[src/rtl/dfx_seq_engine_if.sv]
// Command/completion channel between the sequencer engine and the DFX/DMA datapath.
// The engine drives the master side; the datapath drives the slave side.
interface dfx_seq_engine_if #(
    parameter int SRC_ADDR_WIDTH = 32,
    parameter int SRC_SIZE_WIDTH = 26,
    parameter int DST_ADDR_WIDTH = 32,
    parameter int DST_SIZE_WIDTH = 26
);
    logic                      cmd_valid;
    logic                      cmd_ready;
    logic [SRC_ADDR_WIDTH-1:0] cmd_src_addr;
    logic [SRC_SIZE_WIDTH-1:0] cmd_src_size;
    logic [DST_ADDR_WIDTH-1:0] cmd_des_addr;
    logic [DST_SIZE_WIDTH-1:0] cmd_des_size;
    logic                      done_valid;
    logic                      done_err;

    modport master (
        output cmd_valid, cmd_src_addr, cmd_src_size, cmd_des_addr, cmd_des_size,
        input  cmd_ready, done_valid, done_err
    );

    modport slave (
        input  cmd_valid, cmd_src_addr, cmd_src_size, cmd_des_addr, cmd_des_size,
        output cmd_ready, done_valid, done_err
    );
endinterface

[src/rtl/dfx_seq_engine.sv]
// Slot-table sequencer: walks rows 0..endCnt, issues one DFX/DMA command per row,
// times its completion and writes per-slot status/profile back to the bank1 table.
module dfx_seq_engine #(
    parameter int INDEX_WIDTH       = 2,
    parameter int SRC_ADDR_WIDTH    = 32,
    parameter int SRC_SIZE_WIDTH    = 26,
    parameter int DST_ADDR_WIDTH    = 32,
    parameter int DST_SIZE_WIDTH    = 26,
    parameter int SLOT_STATUS_WIDTH = 2,
    parameter int PROFILE_WIDTH     = 32,
    parameter int CONTROL_WIDTH     = 4,
    parameter int STATUS_WIDTH      = 4
) (
    input  logic                         clk,
    input  logic                         reset,
    input  logic [CONTROL_WIDTH-1:0]     ext_bank0_inp_control,
    input  logic                         ext_bank0_set_control,
    input  logic [INDEX_WIDTH-1:0]       ext_bank0_inp_endCnt,
    input  logic                         ext_bank0_set_endCnt,
    output logic [STATUS_WIDTH-1:0]      bank0_status,
    output logic [INDEX_WIDTH-1:0]       bank0_cnt,
    output logic [INDEX_WIDTH-1:0]       bank0_endCnt,
    output logic [INDEX_WIDTH-1:0]       slot_rd_index,
    input  logic [SRC_ADDR_WIDTH-1:0]    slot_rd_src_addr,
    input  logic [SRC_SIZE_WIDTH-1:0]    slot_rd_src_size,
    input  logic [DST_ADDR_WIDTH-1:0]    slot_rd_des_addr,
    input  logic [DST_SIZE_WIDTH-1:0]    slot_rd_des_size,
    output logic [INDEX_WIDTH-1:0]       slot_wr_index,
    output logic [SLOT_STATUS_WIDTH-1:0] slot_wr_status,
    output logic                         slot_set_status,
    output logic [PROFILE_WIDTH-1:0]     slot_wr_profile,
    output logic                         slot_set_profile,
    dfx_seq_engine_if.master             cmd_if
);
    typedef enum logic [2:0] {
        S_IDLE   = 3'd0,
        S_FETCH1 = 3'd1,
        S_FETCH2 = 3'd2,
        S_ISSUE  = 3'd3,
        S_WAIT   = 3'd4,
        S_WB     = 3'd5
    } state_e;

    localparam logic [STATUS_WIDTH-1:0] ST_BUSY    = STATUS_WIDTH'(4'b0001);
    localparam logic [STATUS_WIDTH-1:0] ST_DONE    = STATUS_WIDTH'(4'b0010);
    localparam logic [STATUS_WIDTH-1:0] ST_ABORTED = STATUS_WIDTH'(4'b0100);
    localparam logic [STATUS_WIDTH-1:0] ST_ERROR   = STATUS_WIDTH'(4'b1000);

    state_e                         state_q, state_d;
    logic [INDEX_WIDTH-1:0]         cnt_q, cnt_d;
    logic [INDEX_WIDTH-1:0]         endcnt_q, endcnt_d;
    logic [STATUS_WIDTH-1:0]        status_q, status_d;
    logic                           abort_q, abort_d;
    logic                           err_q, err_d;
    logic [PROFILE_WIDTH-1:0]       prof_q, prof_d;
    logic [SRC_ADDR_WIDTH-1:0]      src_addr_q, src_addr_d;
    logic [SRC_SIZE_WIDTH-1:0]      src_size_q, src_size_d;
    logic [DST_ADDR_WIDTH-1:0]      des_addr_q, des_addr_d;
    logic [DST_SIZE_WIDTH-1:0]      des_size_q, des_size_d;
    logic                           cmd_valid_q, cmd_valid_d;
    logic                           wb_set_q, wb_set_d;
    logic [SLOT_STATUS_WIDTH-1:0]   wb_status_q, wb_status_d;
    logic [PROFILE_WIDTH-1:0]       wb_profile_q, wb_profile_d;

    logic start_req_s, stop_req_s, halt_s, timing_s, unused_ctrl_s;

    // STOP dominates START when both are written together
    assign stop_req_s    = ext_bank0_set_control & ext_bank0_inp_control[1];
    assign start_req_s   = ext_bank0_set_control & ext_bank0_inp_control[0] & ~ext_bank0_inp_control[1];
    assign halt_s        = err_q | abort_q | stop_req_s | (cnt_q == endcnt_q);
    assign timing_s      = (state_q == S_ISSUE) || (state_q == S_WAIT);
    assign unused_ctrl_s = ^ext_bank0_inp_control[CONTROL_WIDTH-1:2];

    // State register
    always_ff @(posedge clk or negedge reset) begin
        if (!reset) state_q <= S_IDLE;
        else        state_q <= state_d;
    end

    // Next-state logic
    always_comb begin
        state_d = state_q;
        case (state_q)
            S_IDLE:   state_d = start_req_s ? S_FETCH1 : S_IDLE;
            S_FETCH1: state_d = stop_req_s ? S_IDLE : S_FETCH2;
            S_FETCH2: state_d = stop_req_s ? S_IDLE : S_ISSUE;
            S_ISSUE:  state_d = cmd_if.cmd_ready ? S_WAIT : S_ISSUE;
            S_WAIT:   state_d = cmd_if.done_valid ? S_WB : S_WAIT;
            S_WB:     state_d = halt_s ? S_IDLE : S_FETCH1;
            default:  state_d = S_IDLE;
        endcase
    end

    // Output and datapath next values
    always_comb begin
        cnt_d        = cnt_q;
        endcnt_d     = endcnt_q;
        status_d     = status_q;
        abort_d      = abort_q;
        err_d        = err_q;
        src_addr_d   = src_addr_q;
        src_size_d   = src_size_q;
        des_addr_d   = des_addr_q;
        des_size_d   = des_size_q;
        cmd_valid_d  = (state_d == S_ISSUE);
        wb_set_d     = (state_d == S_WB);
        wb_status_d  = '0;
        wb_profile_d = '0;
        case (state_q)
            S_IDLE: begin
                if (ext_bank0_set_endCnt) endcnt_d = ext_bank0_inp_endCnt;
                else                      endcnt_d = endcnt_q;
                if (start_req_s) begin
                    status_d = ST_BUSY;
                    cnt_d    = '0;
                    abort_d  = 1'b0;
                    err_d    = 1'b0;
                end else begin
                    status_d = status_q;
                end
            end
            S_FETCH1: begin
                if (stop_req_s) status_d = ST_ABORTED;
                else            status_d = status_q;
            end
            S_FETCH2: begin
                if (stop_req_s) begin
                    status_d = ST_ABORTED;
                end else begin
                    src_addr_d = slot_rd_src_addr;
                    src_size_d = slot_rd_src_size;
                    des_addr_d = slot_rd_des_addr;
                    des_size_d = slot_rd_des_size;
                end
            end
            S_ISSUE: begin
                if (stop_req_s) abort_d = 1'b1;
                else            abort_d = abort_q;
            end
            S_WAIT: begin
                if (stop_req_s) abort_d = 1'b1;
                else            abort_d = abort_q;
                // write-back payload is captured here so WB drives it from flops
                if (cmd_if.done_valid) begin
                    err_d        = cmd_if.done_err;
                    wb_status_d  = SLOT_STATUS_WIDTH'({1'b1, cmd_if.done_err});
                    wb_profile_d = prof_q;
                end else begin
                    err_d        = err_q;
                end
            end
            S_WB: begin
                if (err_q) begin
                    status_d = ST_ERROR;
                end else if (abort_q || stop_req_s) begin
                    status_d = ST_ABORTED;
                    abort_d  = 1'b0;
                end else if (cnt_q == endcnt_q) begin
                    status_d = ST_DONE;
                end else begin
                    cnt_d = cnt_q + INDEX_WIDTH'(1);
                end
            end
            default: begin
                status_d = status_q;
            end
        endcase

        // Latency counter: 1 in the first ISSUE cycle, frozen on the done cycle
        if (state_d == S_ISSUE && state_q != S_ISSUE) begin
            prof_d = PROFILE_WIDTH'(1);
        end else if (timing_s && (state_d == S_ISSUE || state_d == S_WAIT) && (prof_q != '1)) begin
            prof_d = prof_q + PROFILE_WIDTH'(1);
        end else begin
            prof_d = prof_q;
        end
    end

    // Datapath and output registers
    always_ff @(posedge clk or negedge reset) begin
        if (!reset) begin
            cnt_q        <= '0;
            endcnt_q     <= '0;
            status_q     <= '0;
            abort_q      <= 1'b0;
            err_q        <= 1'b0;
            prof_q       <= '0;
            src_addr_q   <= '0;
            src_size_q   <= '0;
            des_addr_q   <= '0;
            des_size_q   <= '0;
            cmd_valid_q  <= 1'b0;
            wb_set_q     <= 1'b0;
            wb_status_q  <= '0;
            wb_profile_q <= '0;
        end else begin
            cnt_q        <= cnt_d;
            endcnt_q     <= endcnt_d;
            status_q     <= status_d;
            abort_q      <= abort_d;
            err_q        <= err_d;
            prof_q       <= prof_d;
            src_addr_q   <= src_addr_d;
            src_size_q   <= src_size_d;
            des_addr_q   <= des_addr_d;
            des_size_q   <= des_size_d;
            cmd_valid_q  <= cmd_valid_d;
            wb_set_q     <= wb_set_d;
            wb_status_q  <= wb_status_d;
            wb_profile_q <= wb_profile_d;
        end
    end

    assign bank0_status        = status_q;
    assign bank0_cnt           = cnt_q;
    assign bank0_endCnt        = endcnt_q;
    assign slot_rd_index       = cnt_q;
    assign slot_wr_index       = cnt_q;
    assign slot_wr_status      = wb_status_q;
    assign slot_set_status     = wb_set_q;
    assign slot_wr_profile     = wb_profile_q;
    assign slot_set_profile    = wb_set_q;
    assign cmd_if.cmd_valid    = cmd_valid_q;
    assign cmd_if.cmd_src_addr = src_addr_q;
    assign cmd_if.cmd_src_size = src_size_q;
    assign cmd_if.cmd_des_addr = des_addr_q;
    assign cmd_if.cmd_des_size = des_size_q;
endmodule

[src/flat_wrapper.sv]
// flat-port wrapper written by rule: the top's interface ports become plain ports
module dfx_seq_engine_flat 
#(
    parameter int INDEX_WIDTH       = 2,
    parameter int SRC_ADDR_WIDTH    = 32,
    parameter int SRC_SIZE_WIDTH    = 26,
    parameter int DST_ADDR_WIDTH    = 32,
    parameter int DST_SIZE_WIDTH    = 26,
    parameter int SLOT_STATUS_WIDTH = 2,
    parameter int PROFILE_WIDTH     = 32,
    parameter int CONTROL_WIDTH     = 4,
    parameter int STATUS_WIDTH      = 4
)
  (clk, reset, ext_bank0_inp_control, ext_bank0_set_control, ext_bank0_inp_endCnt, ext_bank0_set_endCnt, bank0_status, bank0_cnt, bank0_endCnt, slot_rd_index, slot_rd_src_addr, slot_rd_src_size, slot_rd_des_addr, slot_rd_des_size, slot_wr_index, slot_wr_status, slot_set_status, slot_wr_profile, slot_set_profile, cmd_if_cmd_valid, cmd_if_cmd_src_addr, cmd_if_cmd_src_size, cmd_if_cmd_des_addr, cmd_if_cmd_des_size, cmd_if_cmd_ready, cmd_if_done_valid, cmd_if_done_err);
  dfx_seq_engine_if #(.SRC_ADDR_WIDTH(SRC_ADDR_WIDTH), .SRC_SIZE_WIDTH(SRC_SIZE_WIDTH), .DST_ADDR_WIDTH(DST_ADDR_WIDTH), .DST_SIZE_WIDTH(DST_SIZE_WIDTH)) cmd_if_i ();
  input  logic clk;
  input  logic reset;
  input  logic [CONTROL_WIDTH-1:0] ext_bank0_inp_control;
  input  logic ext_bank0_set_control;
  input  logic [INDEX_WIDTH-1:0] ext_bank0_inp_endCnt;
  input  logic ext_bank0_set_endCnt;
  output logic [STATUS_WIDTH-1:0] bank0_status;
  output logic [INDEX_WIDTH-1:0] bank0_cnt;
  output logic [INDEX_WIDTH-1:0] bank0_endCnt;
  output logic [INDEX_WIDTH-1:0] slot_rd_index;
  input  logic [SRC_ADDR_WIDTH-1:0] slot_rd_src_addr;
  input  logic [SRC_SIZE_WIDTH-1:0] slot_rd_src_size;
  input  logic [DST_ADDR_WIDTH-1:0] slot_rd_des_addr;
  input  logic [DST_SIZE_WIDTH-1:0] slot_rd_des_size;
  output logic [INDEX_WIDTH-1:0] slot_wr_index;
  output logic [SLOT_STATUS_WIDTH-1:0] slot_wr_status;
  output logic slot_set_status;
  output logic [PROFILE_WIDTH-1:0] slot_wr_profile;
  output logic slot_set_profile;
  output wire logic [$bits(cmd_if_i.cmd_valid)-1:0] cmd_if_cmd_valid;
  output wire logic [$bits(cmd_if_i.cmd_src_addr)-1:0] cmd_if_cmd_src_addr;
  output wire logic [$bits(cmd_if_i.cmd_src_size)-1:0] cmd_if_cmd_src_size;
  output wire logic [$bits(cmd_if_i.cmd_des_addr)-1:0] cmd_if_cmd_des_addr;
  output wire logic [$bits(cmd_if_i.cmd_des_size)-1:0] cmd_if_cmd_des_size;
  input wire logic [$bits(cmd_if_i.cmd_ready)-1:0] cmd_if_cmd_ready;
  input wire logic [$bits(cmd_if_i.done_valid)-1:0] cmd_if_done_valid;
  input wire logic [$bits(cmd_if_i.done_err)-1:0] cmd_if_done_err;
  assign cmd_if_cmd_valid = cmd_if_i.cmd_valid;
  assign cmd_if_cmd_src_addr = cmd_if_i.cmd_src_addr;
  assign cmd_if_cmd_src_size = cmd_if_i.cmd_src_size;
  assign cmd_if_cmd_des_addr = cmd_if_i.cmd_des_addr;
  assign cmd_if_cmd_des_size = cmd_if_i.cmd_des_size;
  assign cmd_if_i.cmd_ready = cmd_if_cmd_ready;
  assign cmd_if_i.done_valid = cmd_if_done_valid;
  assign cmd_if_i.done_err = cmd_if_done_err;
  dfx_seq_engine #(.INDEX_WIDTH(INDEX_WIDTH), .SRC_ADDR_WIDTH(SRC_ADDR_WIDTH), .SRC_SIZE_WIDTH(SRC_SIZE_WIDTH), .DST_ADDR_WIDTH(DST_ADDR_WIDTH), .DST_SIZE_WIDTH(DST_SIZE_WIDTH), .SLOT_STATUS_WIDTH(SLOT_STATUS_WIDTH), .PROFILE_WIDTH(PROFILE_WIDTH), .CONTROL_WIDTH(CONTROL_WIDTH), .STATUS_WIDTH(STATUS_WIDTH)) u_core (.clk(clk), .reset(reset), .ext_bank0_inp_control(ext_bank0_inp_control), .ext_bank0_set_control(ext_bank0_set_control), .ext_bank0_inp_endCnt(ext_bank0_inp_endCnt), .ext_bank0_set_endCnt(ext_bank0_set_endCnt), .bank0_status(bank0_status), .bank0_cnt(bank0_cnt), .bank0_endCnt(bank0_endCnt), .slot_rd_index(slot_rd_index), .slot_rd_src_addr(slot_rd_src_addr), .slot_rd_src_size(slot_rd_src_size), .slot_rd_des_addr(slot_rd_des_addr), .slot_rd_des_size(slot_rd_des_size), .slot_wr_index(slot_wr_index), .slot_wr_status(slot_wr_status), .slot_set_status(slot_set_status), .slot_wr_profile(slot_wr_profile), .slot_set_profile(slot_set_profile), .cmd_if(cmd_if_i));
endmodule
[config.mk]
export PLATFORM = ihp-sg13g2
export DESIGN_NAME = dfx_seq_engine_flat
export DESIGN_NICKNAME = d
export VERILOG_FILES = /design/src/rtl/dfx_seq_engine_if.sv /design/src/rtl/dfx_seq_engine.sv /design/src/flat_wrapper.sv
export SDC_FILE = /design/constraint.sdc
export NUM_CORES = 1
export LEC_CHECK = 0
export BUFFER_PORTS_ARGS = -buffer_cell sg13g2_buf_2
export CAP_MARGIN = 5
export CORE_ASPECT_RATIO = 0.9
export CORE_MARGIN = 22
export CORE_UTILIZATION = 35
export DETAILED_ROUTE_END_ITERATION = 7
export PLACE_DENSITY = 0.63
export SLEW_MARGIN = 20
export SYNTH_ARGS = -nofsm -noshare
export SYNTH_HDL_FRONTEND = slang
export SYNTH_SLANG_ARGS = --single-unit
[constraint.sdc]
create_clock -name clk -period 1.6 [get_ports clk]
set_input_delay 0.32 -clock clk [delete_from_list [all_inputs] [get_ports clk]]
set_output_delay 0.32 -clock clk [all_outputs]
set_load 0.03 [all_outputs]
## Word-level counts from Yosys, hierarchy flattened

Cells that the tools add are included.

| storage, ports and cells | value |
|---|---|
| logic and storage cells | 96 |
| input bits | 129 |
| flip-flop bits (word level) | 197 |

| operators by class | value |
|---|---|
| add/subtract/negate cells | 2 |
| reductions and logical operators | 20 |
| bitwise gates (word level) | 8 |
| mux-type cells | 31 |
| equal/unequal tests | 20 |

Operator list:

| operator | number |
|---|---|
| 2-to-1 mux 32 bit | 4 |
| adder 32 x 1 -> 32 bit, second input constant | 1 |
| inequality test 32 bit, second input constant | 1 |
| 2-to-1 mux 4 bit | 5 |
| one-hot mux 3 bit (6 select lines) | 1 |
| 2-to-1 mux 2 bit | 8 |
| == test 3 bit, second input constant | 4 |
| one-hot mux 4 bit (3 select lines) | 1 |
| AND reduction 5 bit | 2 |
| == test 3 x 2 -> 1 bit, second input constant | 3 |
| 2-to-1 mux 1 bit | 8 |
| inequality test 2 x 1 -> 1 bit, second input constant | 4 |
| inequality test 2 bit, second input constant | 4 |
| nonzero test 2 bit | 3 |
| nonzero test 3 bit | 2 |
| inequality test 4 x 1 -> 1 bit, second input constant | 1 |
| one-hot mux 2 bit (2 select lines) | 1 |
| AND reduction 2 bit | 2 |
| AND reduction 4 bit | 1 |
| OR reduction 2 bit | 2 |
| AND 1 bit | 3 |
| == test 3 x 1 -> 1 bit, second input constant | 1 |
| logical AND 1 bit | 3 |
| zero test 3 bit | 1 |
| 10 further kinds | 15 |

## Longest topological paths before layout

Gate-level depths: netlist of run 1.

| logic depth | value |
|---|---|
| depth in word-level cells | 11 |
| gate-level depth with buffers | 9 |

## Least setup slack after synthesis of run 1

Ideal clock, no wire load.

| path | value |
|---|---|
| path kind | reg-to-reg |
| start | register u_core.prof_q[13] |
| end | register u_core.prof_q[0] |
| cell stages (with the launch flop) | 8 |
| setup time | 0.122 ns |
| required time | 1.478 ns |
| arrival time | 1.238 ns |
| setup slack | 0.240 ns |
| period minus slack after synthesis | 1.360 ns |
| cells stage by stage | dfrbpq_1 -> nand4_1 -> buf_2 -> or4_1 -> nor4_2 -> nor2_2 -> buf_4 -> mux2_1 |

| between the ends | value |
|---|---|
| longest elaborated chain between the ends | 3 |

Ends and longest elaborated chain:

| element | line | source |
|---|---|---|
| start, declared | dfx_seq_engine.sv:55 | `logic [PROFILE_WIDTH-1:0] prof_q, prof_d;` |
| start signal, assigned | dfx_seq_engine.sv:202 | `prof_q <= prof_d;` |
| inequality test 32 bit | dfx_seq_engine.sv:172 | `end else if (timing_s && (state_d == S_ISSUE \|\| state_d == S_WAIT) && (prof_q != '1)) begin` |
| logical AND 1 bit | dfx_seq_engine.sv:172 |  |
| nonzero test 2 bit (no line) | -- |  |

Every way passes these cells.
A chain may end at the register's enable or synchronous reset.

## Worst setup path in the final report of run 1

| path | value |
|---|---|
| start | register u_core.prof_q[13] |
| end | register u_core.prof_q[9] |

Same word-level chain as after synthesis.

==> results of run 1 <==
==> cells by family after synthesis <==
| group | after synthesis | share of synthesized area |
|---|---|---|
| AO/OA/AOI/OAI | 66 | 0.0417 |
| XOR/XNOR | 6 | 0.00580 |
| buffers and inverters | 65 | 0.0353 |
| flip-flops | 196 | 0.640 |
| multiplexers | 128 | 0.155 |
| AND/OR/NAND/NOR | 194 | 0.122 |
==> through the flow <==
stage / utilization / instances / hold slack (ps) / power (mW)
CTS: 0.467 / 1053 / 99.3 / 19.7
detailed placement: 0.431 / 1000 / 300 / 15.1
global placement: 0.431 / 1000 / 284 / 15.0
global route: 0.467 / 1053 / 63.3 / 20.3
floorplan: - / 655 / 265 / 12.9
finish: 0.467 / 1053 / 121 / 19.5
==> worst max-delay path by stage <==
stage,endpoint,depth (start not counted)
floorplan,u_core.prof_q[0]$_DFFE_PN0P_,7
global placement,u_core.cmd_if.cmd_src_size[12]$_DFFE_PN0P_,7
detailed placement,u_core.cmd_if.cmd_des_size[8]$_DFFE_PN0P_,7
CTS,u_core.prof_q[9]$_DFFE_PN0P_,8
global route,u_core.prof_q[26]$_DFFE_PN0P_,5
finish,u_core.prof_q[9]$_DFFE_PN0P_,8
==> per-layer routing <==
layer	part of all wire	routed length (µm)	GRT usage	vias to the layer above
Metal5	0	0	0	-
Metal4	0.0026	92	0	0
Metal3	0.52	18300	0.134	38
Metal2	0.48	17100	0.159	2876
Metal1	-	-	-	3240
==> cell type report <==
| cell class | count | area (µm²) | area share |
|---|---|---|---|
| multi-input combinational | 394 | 4870 | 0.248 |
| clock inverter | 4 | 21.8 | 0.00111 |
| sequential | 196 | 9600 | 0.489 |
| clock buffer | 49 | 1500 | 0.0766 |
| timing repair buffer | 392 | 3530 | 0.180 |
| inverter | 18 | 98.0 | 0.00499 |
==> where the power goes <==
group | internal (mW) | total (mW) | switching [mW]
Clock | 2.98 | 4.51 | 1.53
Combinational | 2.40 | 5.53 | 3.13
Sequential | 8.94 | 9.48 | 0.534
==> state kept, by name, indices dropped and copies added, names as in the netlist <==
| register | cells |
|---|---|
| u_core.abort_q | 1 |
| u_core.cmd_if.cmd_src_addr | 32 |
| u_core.err_q | 1 |
| u_core.bank0_cnt | 2 |
| u_core.slot_wr_profile | 32 |
| u_core.cmd_if.cmd_valid | 1 |
| u_core.cmd_if.cmd_des_addr | 32 |
| u_core.state_q | 3 |
| u_core.cmd_if.cmd_src_size | 26 |
| u_core.slot_set_profile | 1 |
| u_core.bank0_endCnt | 2 |
| u_core.cmd_if.cmd_des_size | 26 |
| u_core.slot_wr_status | 1 |
| u_core.bank0_status | 4 |
| u_core.prof_q | 32 |
==> cell usage after synthesis <==
cell	instances	area share
a21o_1	2	0.0017
a21oi_1	14	0.0085
a221oi_1	2	0.0019
a22oi_1	5	0.0036
and2_1	44	0.027
and3_1	2	0.0017
and4_1	1	0.00097
buf_1	30	0.015
buf_2	11	0.0067
buf_4	3	0.0029
buf_8	3	0.0047
dfrbpq_1	196	0.64
inv_1	18	0.0065
mux2_1	128	0.15
nand2_1	22	0.011
nand2b_1	4	0.0024
nand3_1	35	0.021
nand3b_1	5	0.0042
nand4_1	13	0.0094
nor2_1	17	0.0082
nor2_2	1	0.00073
nor2b_1	13	0.0079
nor3_1	14	0.0085
nor4_1	5	0.0036
nor4_2	2	0.0029
o21ai_1	43	0.026
or2_1	2	0.0012
or3_1	10	0.0085
or4_1	4	0.0039
xnor2_1	5	0.0048
xor2_1	1	0.00097
==> results.cfg, run 1 <==
[status]
outcome = finished, violations left
failed_checks = fanout limit

[worst_setup_path]
endpoint_kind = register
cpMaxStageDelayCell = or4_1
reg2reg_from = u_core.prof_q[13]$_DFFE_PN0P_
critPathArrivalTime_ps = 1720
cp.required_ps = 1830
max_stage_delay_ps = 250
path_cells = nand4_1, buf_1, or4_1, nor4_2, buf_1, buf_8, o21ai_1, o21ai_1
cp_top_family = simple AND/OR/NAND/NOR gates
crit_path_start_kind = register
worstPathMaxFanout = 7
path_buf_inv = 3
r2r_end = u_core.prof_q[9]$_DFFE_PN0P_
ff2ff_setup_slack_ps = 110
worstRegToRegCells = 8
crit_start = u_core.prof_q[13]$_DFFE_PN0P_
path_class = register to register

[finish]
fill_cells = 2389
final_nets = 1180
final_common_cell = buf_2
syn_to_final_growth_pct = 30.8
drive_above_1_share = 0.347
design_area_mm2 = 0.0196
antenna_cells = 0
mostFrequentLayoutCells = buf_2 (304), dfrbpq_1 (196), mux2_1 (128)

[synth]
yosysWarnings = 1
seq_area_frac_synth = 0.640
syn_area_mm2 = 0.0150
avgSynthCellArea_um2 = 22.9
synth_cell_types = 31
ys_seq_elements = 196
netlist_instances = 655
syn_nets = 784

[sta]
setup_tns_ps = 0
hold_violations = 0
grt_setup_unrepaired = false
drv_fanout = 1
fin_skew_ps = 19.4
relSlewSlack = 0.871
min_period_over_period = 0.928
tightest_slew_ps = 323
setup_viol = 0
drv_slew = 0
max_freq_mhz = 673
period_minus_slack_ps = 1490
setup_ws_ps = 115

[detailed_routing]
drc_errors = 0
detail-route-antenna-nets = 0
routed_wl_mm = 35.5
wl_per_cell_um = 33.7
firstDrtPassIters = 4
vias = 6154
drt_iter0_drc = 238
detail_route.vias_per_cell = 5.84

[worst_hold_path]
min_path_cells = 2
hold_start = cmd_if_done_err
whs_endpoint = u_core.slot_wr_status[0]$_DFF_PN0_
hp-class = input pin to register

[die]
die_y_um = 240
die_width_um = 262
io_pins = 294
die-area_mm2 = 0.0631
coreArea_mm2 = 0.0420
taps = 0
rows = 51
initial_core_util = 0.357

[clock_tree]
htreeDepth = 5
cts_root_buf = buf_8
clk_pin_slew_worst_paths_ps = 30
cts_tree = built
cts_buffers = 49
postCtsSetupBuffers = 0
postCtsResizedCells = 0
ctsLongestPathBuffers = 3
clkLatencyLatePin_ps = 380
cts_sinks = 196
cts_hold_buf = 0

[global_routing]
grt_pass1_wl_mm = 51.7
grt_max_degree = 17
track_usage = 0.0728
gr-total-overflow = 0
antenna_found_initial = 0
first_global_vias = 6707

[placed_design]
hpwl_mm = 27.9
gp_congestion = 0.659
dpl-instance-area_mm2 = 0.0181
place_ws_ps = 106
io_buffers = 291

[power_and_ir_drop]
vdd_drop_max_uv = 20200
power_density_mw_per_mm2 = 995
p_leak_nw = 1540

[run]
cap_viol_max_count = 0
No activity file was read; power rests on OpenSTA's default activity.
==> run 2: changes to the inputs <==
- clock period: 1.6 -> 1.4 ns (I/O delays scaled with it)
==> results.cfg, run 2 (same netlist as run 1, synthesis figures left out) <==
[sta]
max_freq_mhz = 761
period_minus_slack_ps = 1310
setup_viol = 0
min_period_over_period = 0.938
drv_slew = 0
drv_fanout = 1
hold_violations = 0
grt_setup_unrepaired = true
setup_ws_ps = 86.8
relSlewSlack = 0.893
fin_skew_ps = 7.95
tightest_slew_ps = 268
whs_ps = 88.4

[clock_tree]
cts_buffers = 49
cts_root_buf = buf_8
ctsLongestPathBuffers = 3
cts_sinks = 196
cts_tree = built
clk_pin_slew_worst_paths_ps = 30
clkLatencyLatePin_ps = 370
htreeDepth = 5

[detailed_routing]
vias = 6314
drc_errors = 0
detail_route.vias_per_cell = 5.79
drt_iter0_drc = 250
routed_wl_mm = 35.4
wl_per_cell_um = 32.5
metal3_length_mm = 18.4
routed.top_layer = Metal4
metal4WireLength_um = 248
wl_metal2_mm = 16.8
detail-route-antenna-nets = 0
firstDrtPassIters = 4

[die]
io_pins = 294
coreArea_mm2 = 0.0420
die-area_mm2 = 0.0631
die_y_um = 240
die_width_um = 262
rows = 51
taps = 0
initial_core_util = 0.357

[global_routing]
first_global_vias = 6673
gr-total-overflow = 0
antenna_found_initial = 0
track_usage = 0.0725
grt_pass1_wl_mm = 51.2
grt_max_degree = 17

[placed_design]
place_ws_ps = -33.9
gp_congestion = 0.658
dpl.cell_count = 1029
hpwl_mm = 28.3
io_buffers = 291

[finish]
final_common_cell = buf_2
syn_to_final_growth_pct = 33.6
regArea_mm2 = 0.00960
mostFrequentLayoutCells = buf_2 (315), dfrbpq_1 (195), mux2_1 (128)
multi_input_area_mm2 = 0.00488
fill_cells = 2413
drive_above_1_share = 0.356
stdcell_count = 1091
final_nets = 1218
antenna_cells = 0

[worst_setup_path]
crit_path_start_kind = register
path_class = register to register
worstPathMaxFanout = 5
r2r_end = u_core.prof_q[7]$_DFFE_PN0P_
ff2ff_setup_slack_ps = 90
critPathArrivalTime_ps = 1560
reg2reg_from = u_core.prof_q[11]$_DFFE_PN0P_
cp.required_ps = 1640
worstRegToRegCells = 8
endpoint_kind = register

[worst_hold_path]
whs_endpoint = u_core.slot_wr_status[0]$_DFF_PN0_
hp-class = input pin to register
min_path_cells = 2
hold_start = cmd_if_done_err

[power_and_ir_drop]
vdd_drop_max_uv = 9840
power_density_mw_per_mm2 = 1120
power_mw = 22.5
p_leak_nw = 1520

[status]
failed_checks = fanout limit
outcome = finished, violations left

[run]
cap_viol_max_count = 0
-- run 2: worst max-delay path by stage --
stage	cells past startpoint	end	slack, ps	from
final	8	u_core.prof_q[7]$_DFFE_PN0P_	90	u_core.prof_q[11]$_DFFE_PN0P_
after global routing	8	u_core.prof_q[19]$_DFFE_PN0P_	-20	u_core.prof_q[11]$_DFFE_PN0P_
after global placement	7	u_core.cmd_if.cmd_des_size[10]$_DFFE_PN0P_	-20	ext_bank0_inp_control[1]
after floorplan	7	u_core.prof_q[0]$_DFFE_PN0P_	40	u_core.prof_q[13]$_DFFE_PN0P_
after CTS	8	u_core.prof_q[17]$_DFFE_PN0P_	30	u_core.prof_q[10]$_DFFE_PN0P_
after detailed placement	7	u_core.cmd_if.cmd_src_addr[5]$_DFFE_PN0P_	-30	ext_bank0_inp_control[1]
-- run 2: critical path, cell delays in order, from the launching register on --
cell and delay [ps]:
dfrbpq_2 190, nand4_1 120, buf_2 130, or4_1 190, nor4_2 200, buf_2 140
buf_1 90, nor3_1 50, o21ai_1 80
-- run 2: metrics by stage --
stage	TNS [ps]	util	area [µm²]
6_report	0	0.477	20000
5_1_grt	-42.8	0.477	20000
4_1_cts	0	0.475	19900
3_5_place_dp	-343	0.438	18400
3_3_place_gp	-193	0.438	18400
2_1_floorplan	0	-	15000
-- run 2: final cells by class --
class / instances / share of cell area
Timing Repair Buffer: 430 / 0.196
Multi-Input combinational cell: 394 / 0.244
Clock inverter: 4 / 0.00109
Sequential cell: 196 / 0.479
Clock buffer: 49 / 0.0750
Inverter: 18 / 0.00489
-- run 2: timing repair --
| item | in CTS | in global routing |
|---|---|---|
| pin swaps | 2 | 12 |
| setup buffers | 1 | 8 |
| resized for setup | 2 | 8 |
| hold buffers | 0 | 0 |
| endpoints found under the setup margin | 14 | 40 |
-- run 2: report_power, final --
group / internal (mW) / switching (mW)
combinational: 2.89 / 3.60
sequential: 10.2 / 0.596
clock: 3.40 / 1.74
-- run 2: per-layer routing --
layer | track usage | vias to the layer above
Metal5 | 0 | -
Metal2 | 0.156 | 2943
Metal4 | 0 | 0
Metal3 | 0.135 | 57
Metal1 | - | 3314
==> run 3: changes to the inputs <==
- ABC_AREA: default -> 1
- HOLD_SLACK_MARGIN: default -> 0.03
==> results.cfg, run 3 <==
[status]
outcome = finished, violations left
failed_checks = fanout limit, setup timing

[worst_setup_path]
worst-path-stages = 18
ff2ff_setup_slack_ps = -1020
r2r_end = u_core.prof_q[17]$_DFFE_PN0P_
reg2reg_from = u_core.prof_q[1]$_DFFE_PN0P_
crit_path_frequent_cell = nor3_2
worstPathMaxFanout = 7
endpoint_kind = register
cp_top_family = simple AND/OR/NAND/NOR gates
cpMaxStageDelayCell = dfrbpq_2
path_class = register to register
crit_start = u_core.prof_q[1]$_DFFE_PN0P_
path_cells = nand2_2, nor3_2, nand4_1, nor3_2, nand4_1, nor3_2, nand4_1, nor3_2, nand4_1, nor3_2, nand4_1, nor3_2, nand3_1, nand2_2, buf_2, buf_8, nand3_1, nand2_1
worstRegToRegCells = 18
crit_path_start_kind = register
cp.required_ps = 1650
path_buf_inv = 2
critPathArrivalTime_ps = 2670
max_stage_delay_ps = 190

[synth]
yosys.area_share.xor_xnor = 0.0219
synth_comb_area_leader = multiplexers
synth.area.top_cells = dfrbpq_1 (66%), mux2_1 (15%), nand2_1 (3.7%)
seq_area_frac_synth = 0.658
muxShareOfSynthArea = 0.147
syn_nets = 771
ys_seq_elements = 196
netlist_instances = 642
synthSimpleGateAreaFrac = 0.116
yosysWarnings = 1
synth.most_common_cell = dfrbpq_1
synthTopCellsByCount = dfrbpq_1 (196), mux2_1 (118), nand2_1 (75), inv_1 (44), nor2_1 (43)
synth_cell_types = 22
synth_top_area_cell = dfrbpq_1
synth_top_area_frac = 0.658
synthFlopType = dfrbpq_1
avgSynthCellArea_um2 = 22.7
synth-compound-area-share = 0.0171
syn_area_mm2 = 0.0146

[worst_hold_path]
min_path_cells = 3
hold_start = cmd_if_done_err
hp-class = input pin to register
whs_endpoint = u_core.slot_wr_status[0]$_DFF_PN0_

[run]
cap_viol_max_count = 0

[clock_tree]
cts_hold_buf = 0
cts_tree = built
ctsLongestPathBuffers = 3
cts_sinks = 196
clkLatencyLatePin_ps = 370
clk_pin_slew_worst_paths_ps = 30
cts_buffers = 49
cts_root_buf = buf_8
htreeDepth = 5

[sta]
whs_ps = 73.8
period_minus_slack_ps = 2420
max_freq_mhz = 413
grt_setup_unrepaired = true
hold_violations = 0
tightest_slew_ps = 251
drv_fanout = 1
setup_ws_ps = -1020
fin_skew_ps = 6.87
relSlewSlack = 0.900
drv_slew = 0
setup_viol = 32
min_period_over_period = 1.73
setup_tns_ps = -31470

[die]
die_y_um = 238
coreArea_mm2 = 0.0415
initial_core_util = 0.352
die-area_mm2 = 0.0617
rows = 51
taps = 0
die_width_um = 259
io_pins = 294

[detailed_routing]
wl_per_cell_um = 30.7
metal4WireLength_um = 586
detail-route-antenna-nets = 0
routed_wl_mm = 35.5
drt_iter0_drc = 257
wl_metal2_mm = 17.5
detail_route.vias_per_cell = 5.53
metal3_length_mm = 17.4
firstDrtPassIters = 5
vias = 6393
drc_errors = 0

[placed_design]
hpwl_mm = 27.1
dpl-instance-area_mm2 = 0.0182
gp_congestion = 0.634
io_buffers = 291

[global_routing]
gr-total-overflow = 0
grt_pass1_wl_mm = 52.8
track_usage = 0.0755
antenna_found_initial = 0
grt_max_degree = 17
first_global_vias = 6964

[finish]
final_util = 0.493
final_common_cell = buf_2
multi_input_area_mm2 = 0.00451
drive_above_1_share = 0.373
design_area_mm2 = 0.0204
regArea_mm2 = 0.00961
final_nets = 1283
fill_cells = 2335
mostFrequentLayoutCells = buf_2 (311), dfrbpq_1 (194), buf_1 (164)
syn_to_final_growth_pct = 40.1
antenna_cells = 0

[power_and_ir_drop]
power_density_mw_per_mm2 = 1110
vdd_drop_max_uv = 17800
power_mw = 22.7
p_leak_nw = 1470
## run 3: power by group
| group | switching, mW | internal, mW | total, mW |
|---|---|---|---|
| combinational | 3.77 | 3.07 | 6.84 |
| sequential | 0.589 | 10.2 | 10.8 |
| clock | 1.72 | 3.41 | 5.13 |
## run 3: worst min-delay path: cells and delay by family
| family | cells | cell delay, ps |
|---|---|---|
| buffers and inverters | 2 | 100 |
| AND/OR/NAND/NOR | 1 | 40 |
## run 3: worst max-delay path by stage
stage                                    endpoint  slack, ps
floorplan           u_core.prof_q[17]$_DFFE_PN0P_      -1360
global placement    u_core.prof_q[28]$_DFFE_PN0P_       -890
detailed placement  u_core.prof_q[28]$_DFFE_PN0P_       -960
CTS                 u_core.prof_q[10]$_DFFE_PN0P_       -950
global route        u_core.prof_q[17]$_DFFE_PN0P_      -1320
finish              u_core.prof_q[17]$_DFFE_PN0P_      -1020
## run 3: cells by family after synthesis
group	count (synthesis)
xor gates and xnor gates	22
muxes	118
buffers and inverters	78
AOI/OAI and AO/OA	26
and+or+nand+nor	202
DFF	196
## run 3: routing by layer
| layer | GRT usage | up-vias | share of wire |
|---|---|---|---|
| Metal4 | 0.00168 | 2 | 0.017 |
| Metal1 | - | 3305 | - |
| Metal2 | 0.170 | 2974 | 0.49 |
| Metal5 | 0 | - | 0.00014 |
| Metal3 | 0.134 | 112 | 0.49 |
## run 3: area by class of cell
class | count | area share
flip-flops and latches | 196 | 0.470
repair buffers | 494 | 0.221
multi-input cells | 368 | 0.220
clock buffers | 50 | 0.0739
inverters | 45 | 0.0136
clock inverters | 4 | 0.00106
## run 3: per-stage QoR
step / cells / setup slack, ps
floorplan: 642 / -1360
global placement: 1052 / -886
detailed placement: 1052 / -963
CTS: 1158 / -952
global route: 1157 / -1320
finish: 1157 / -1020
## run 3: what timing repair did
action | CTS | global route
pin swaps | 7 | 5
gates resized for setup | 13 | 44
setup endpoints to repair | 33 | 65
setup buffers | 55 | 9
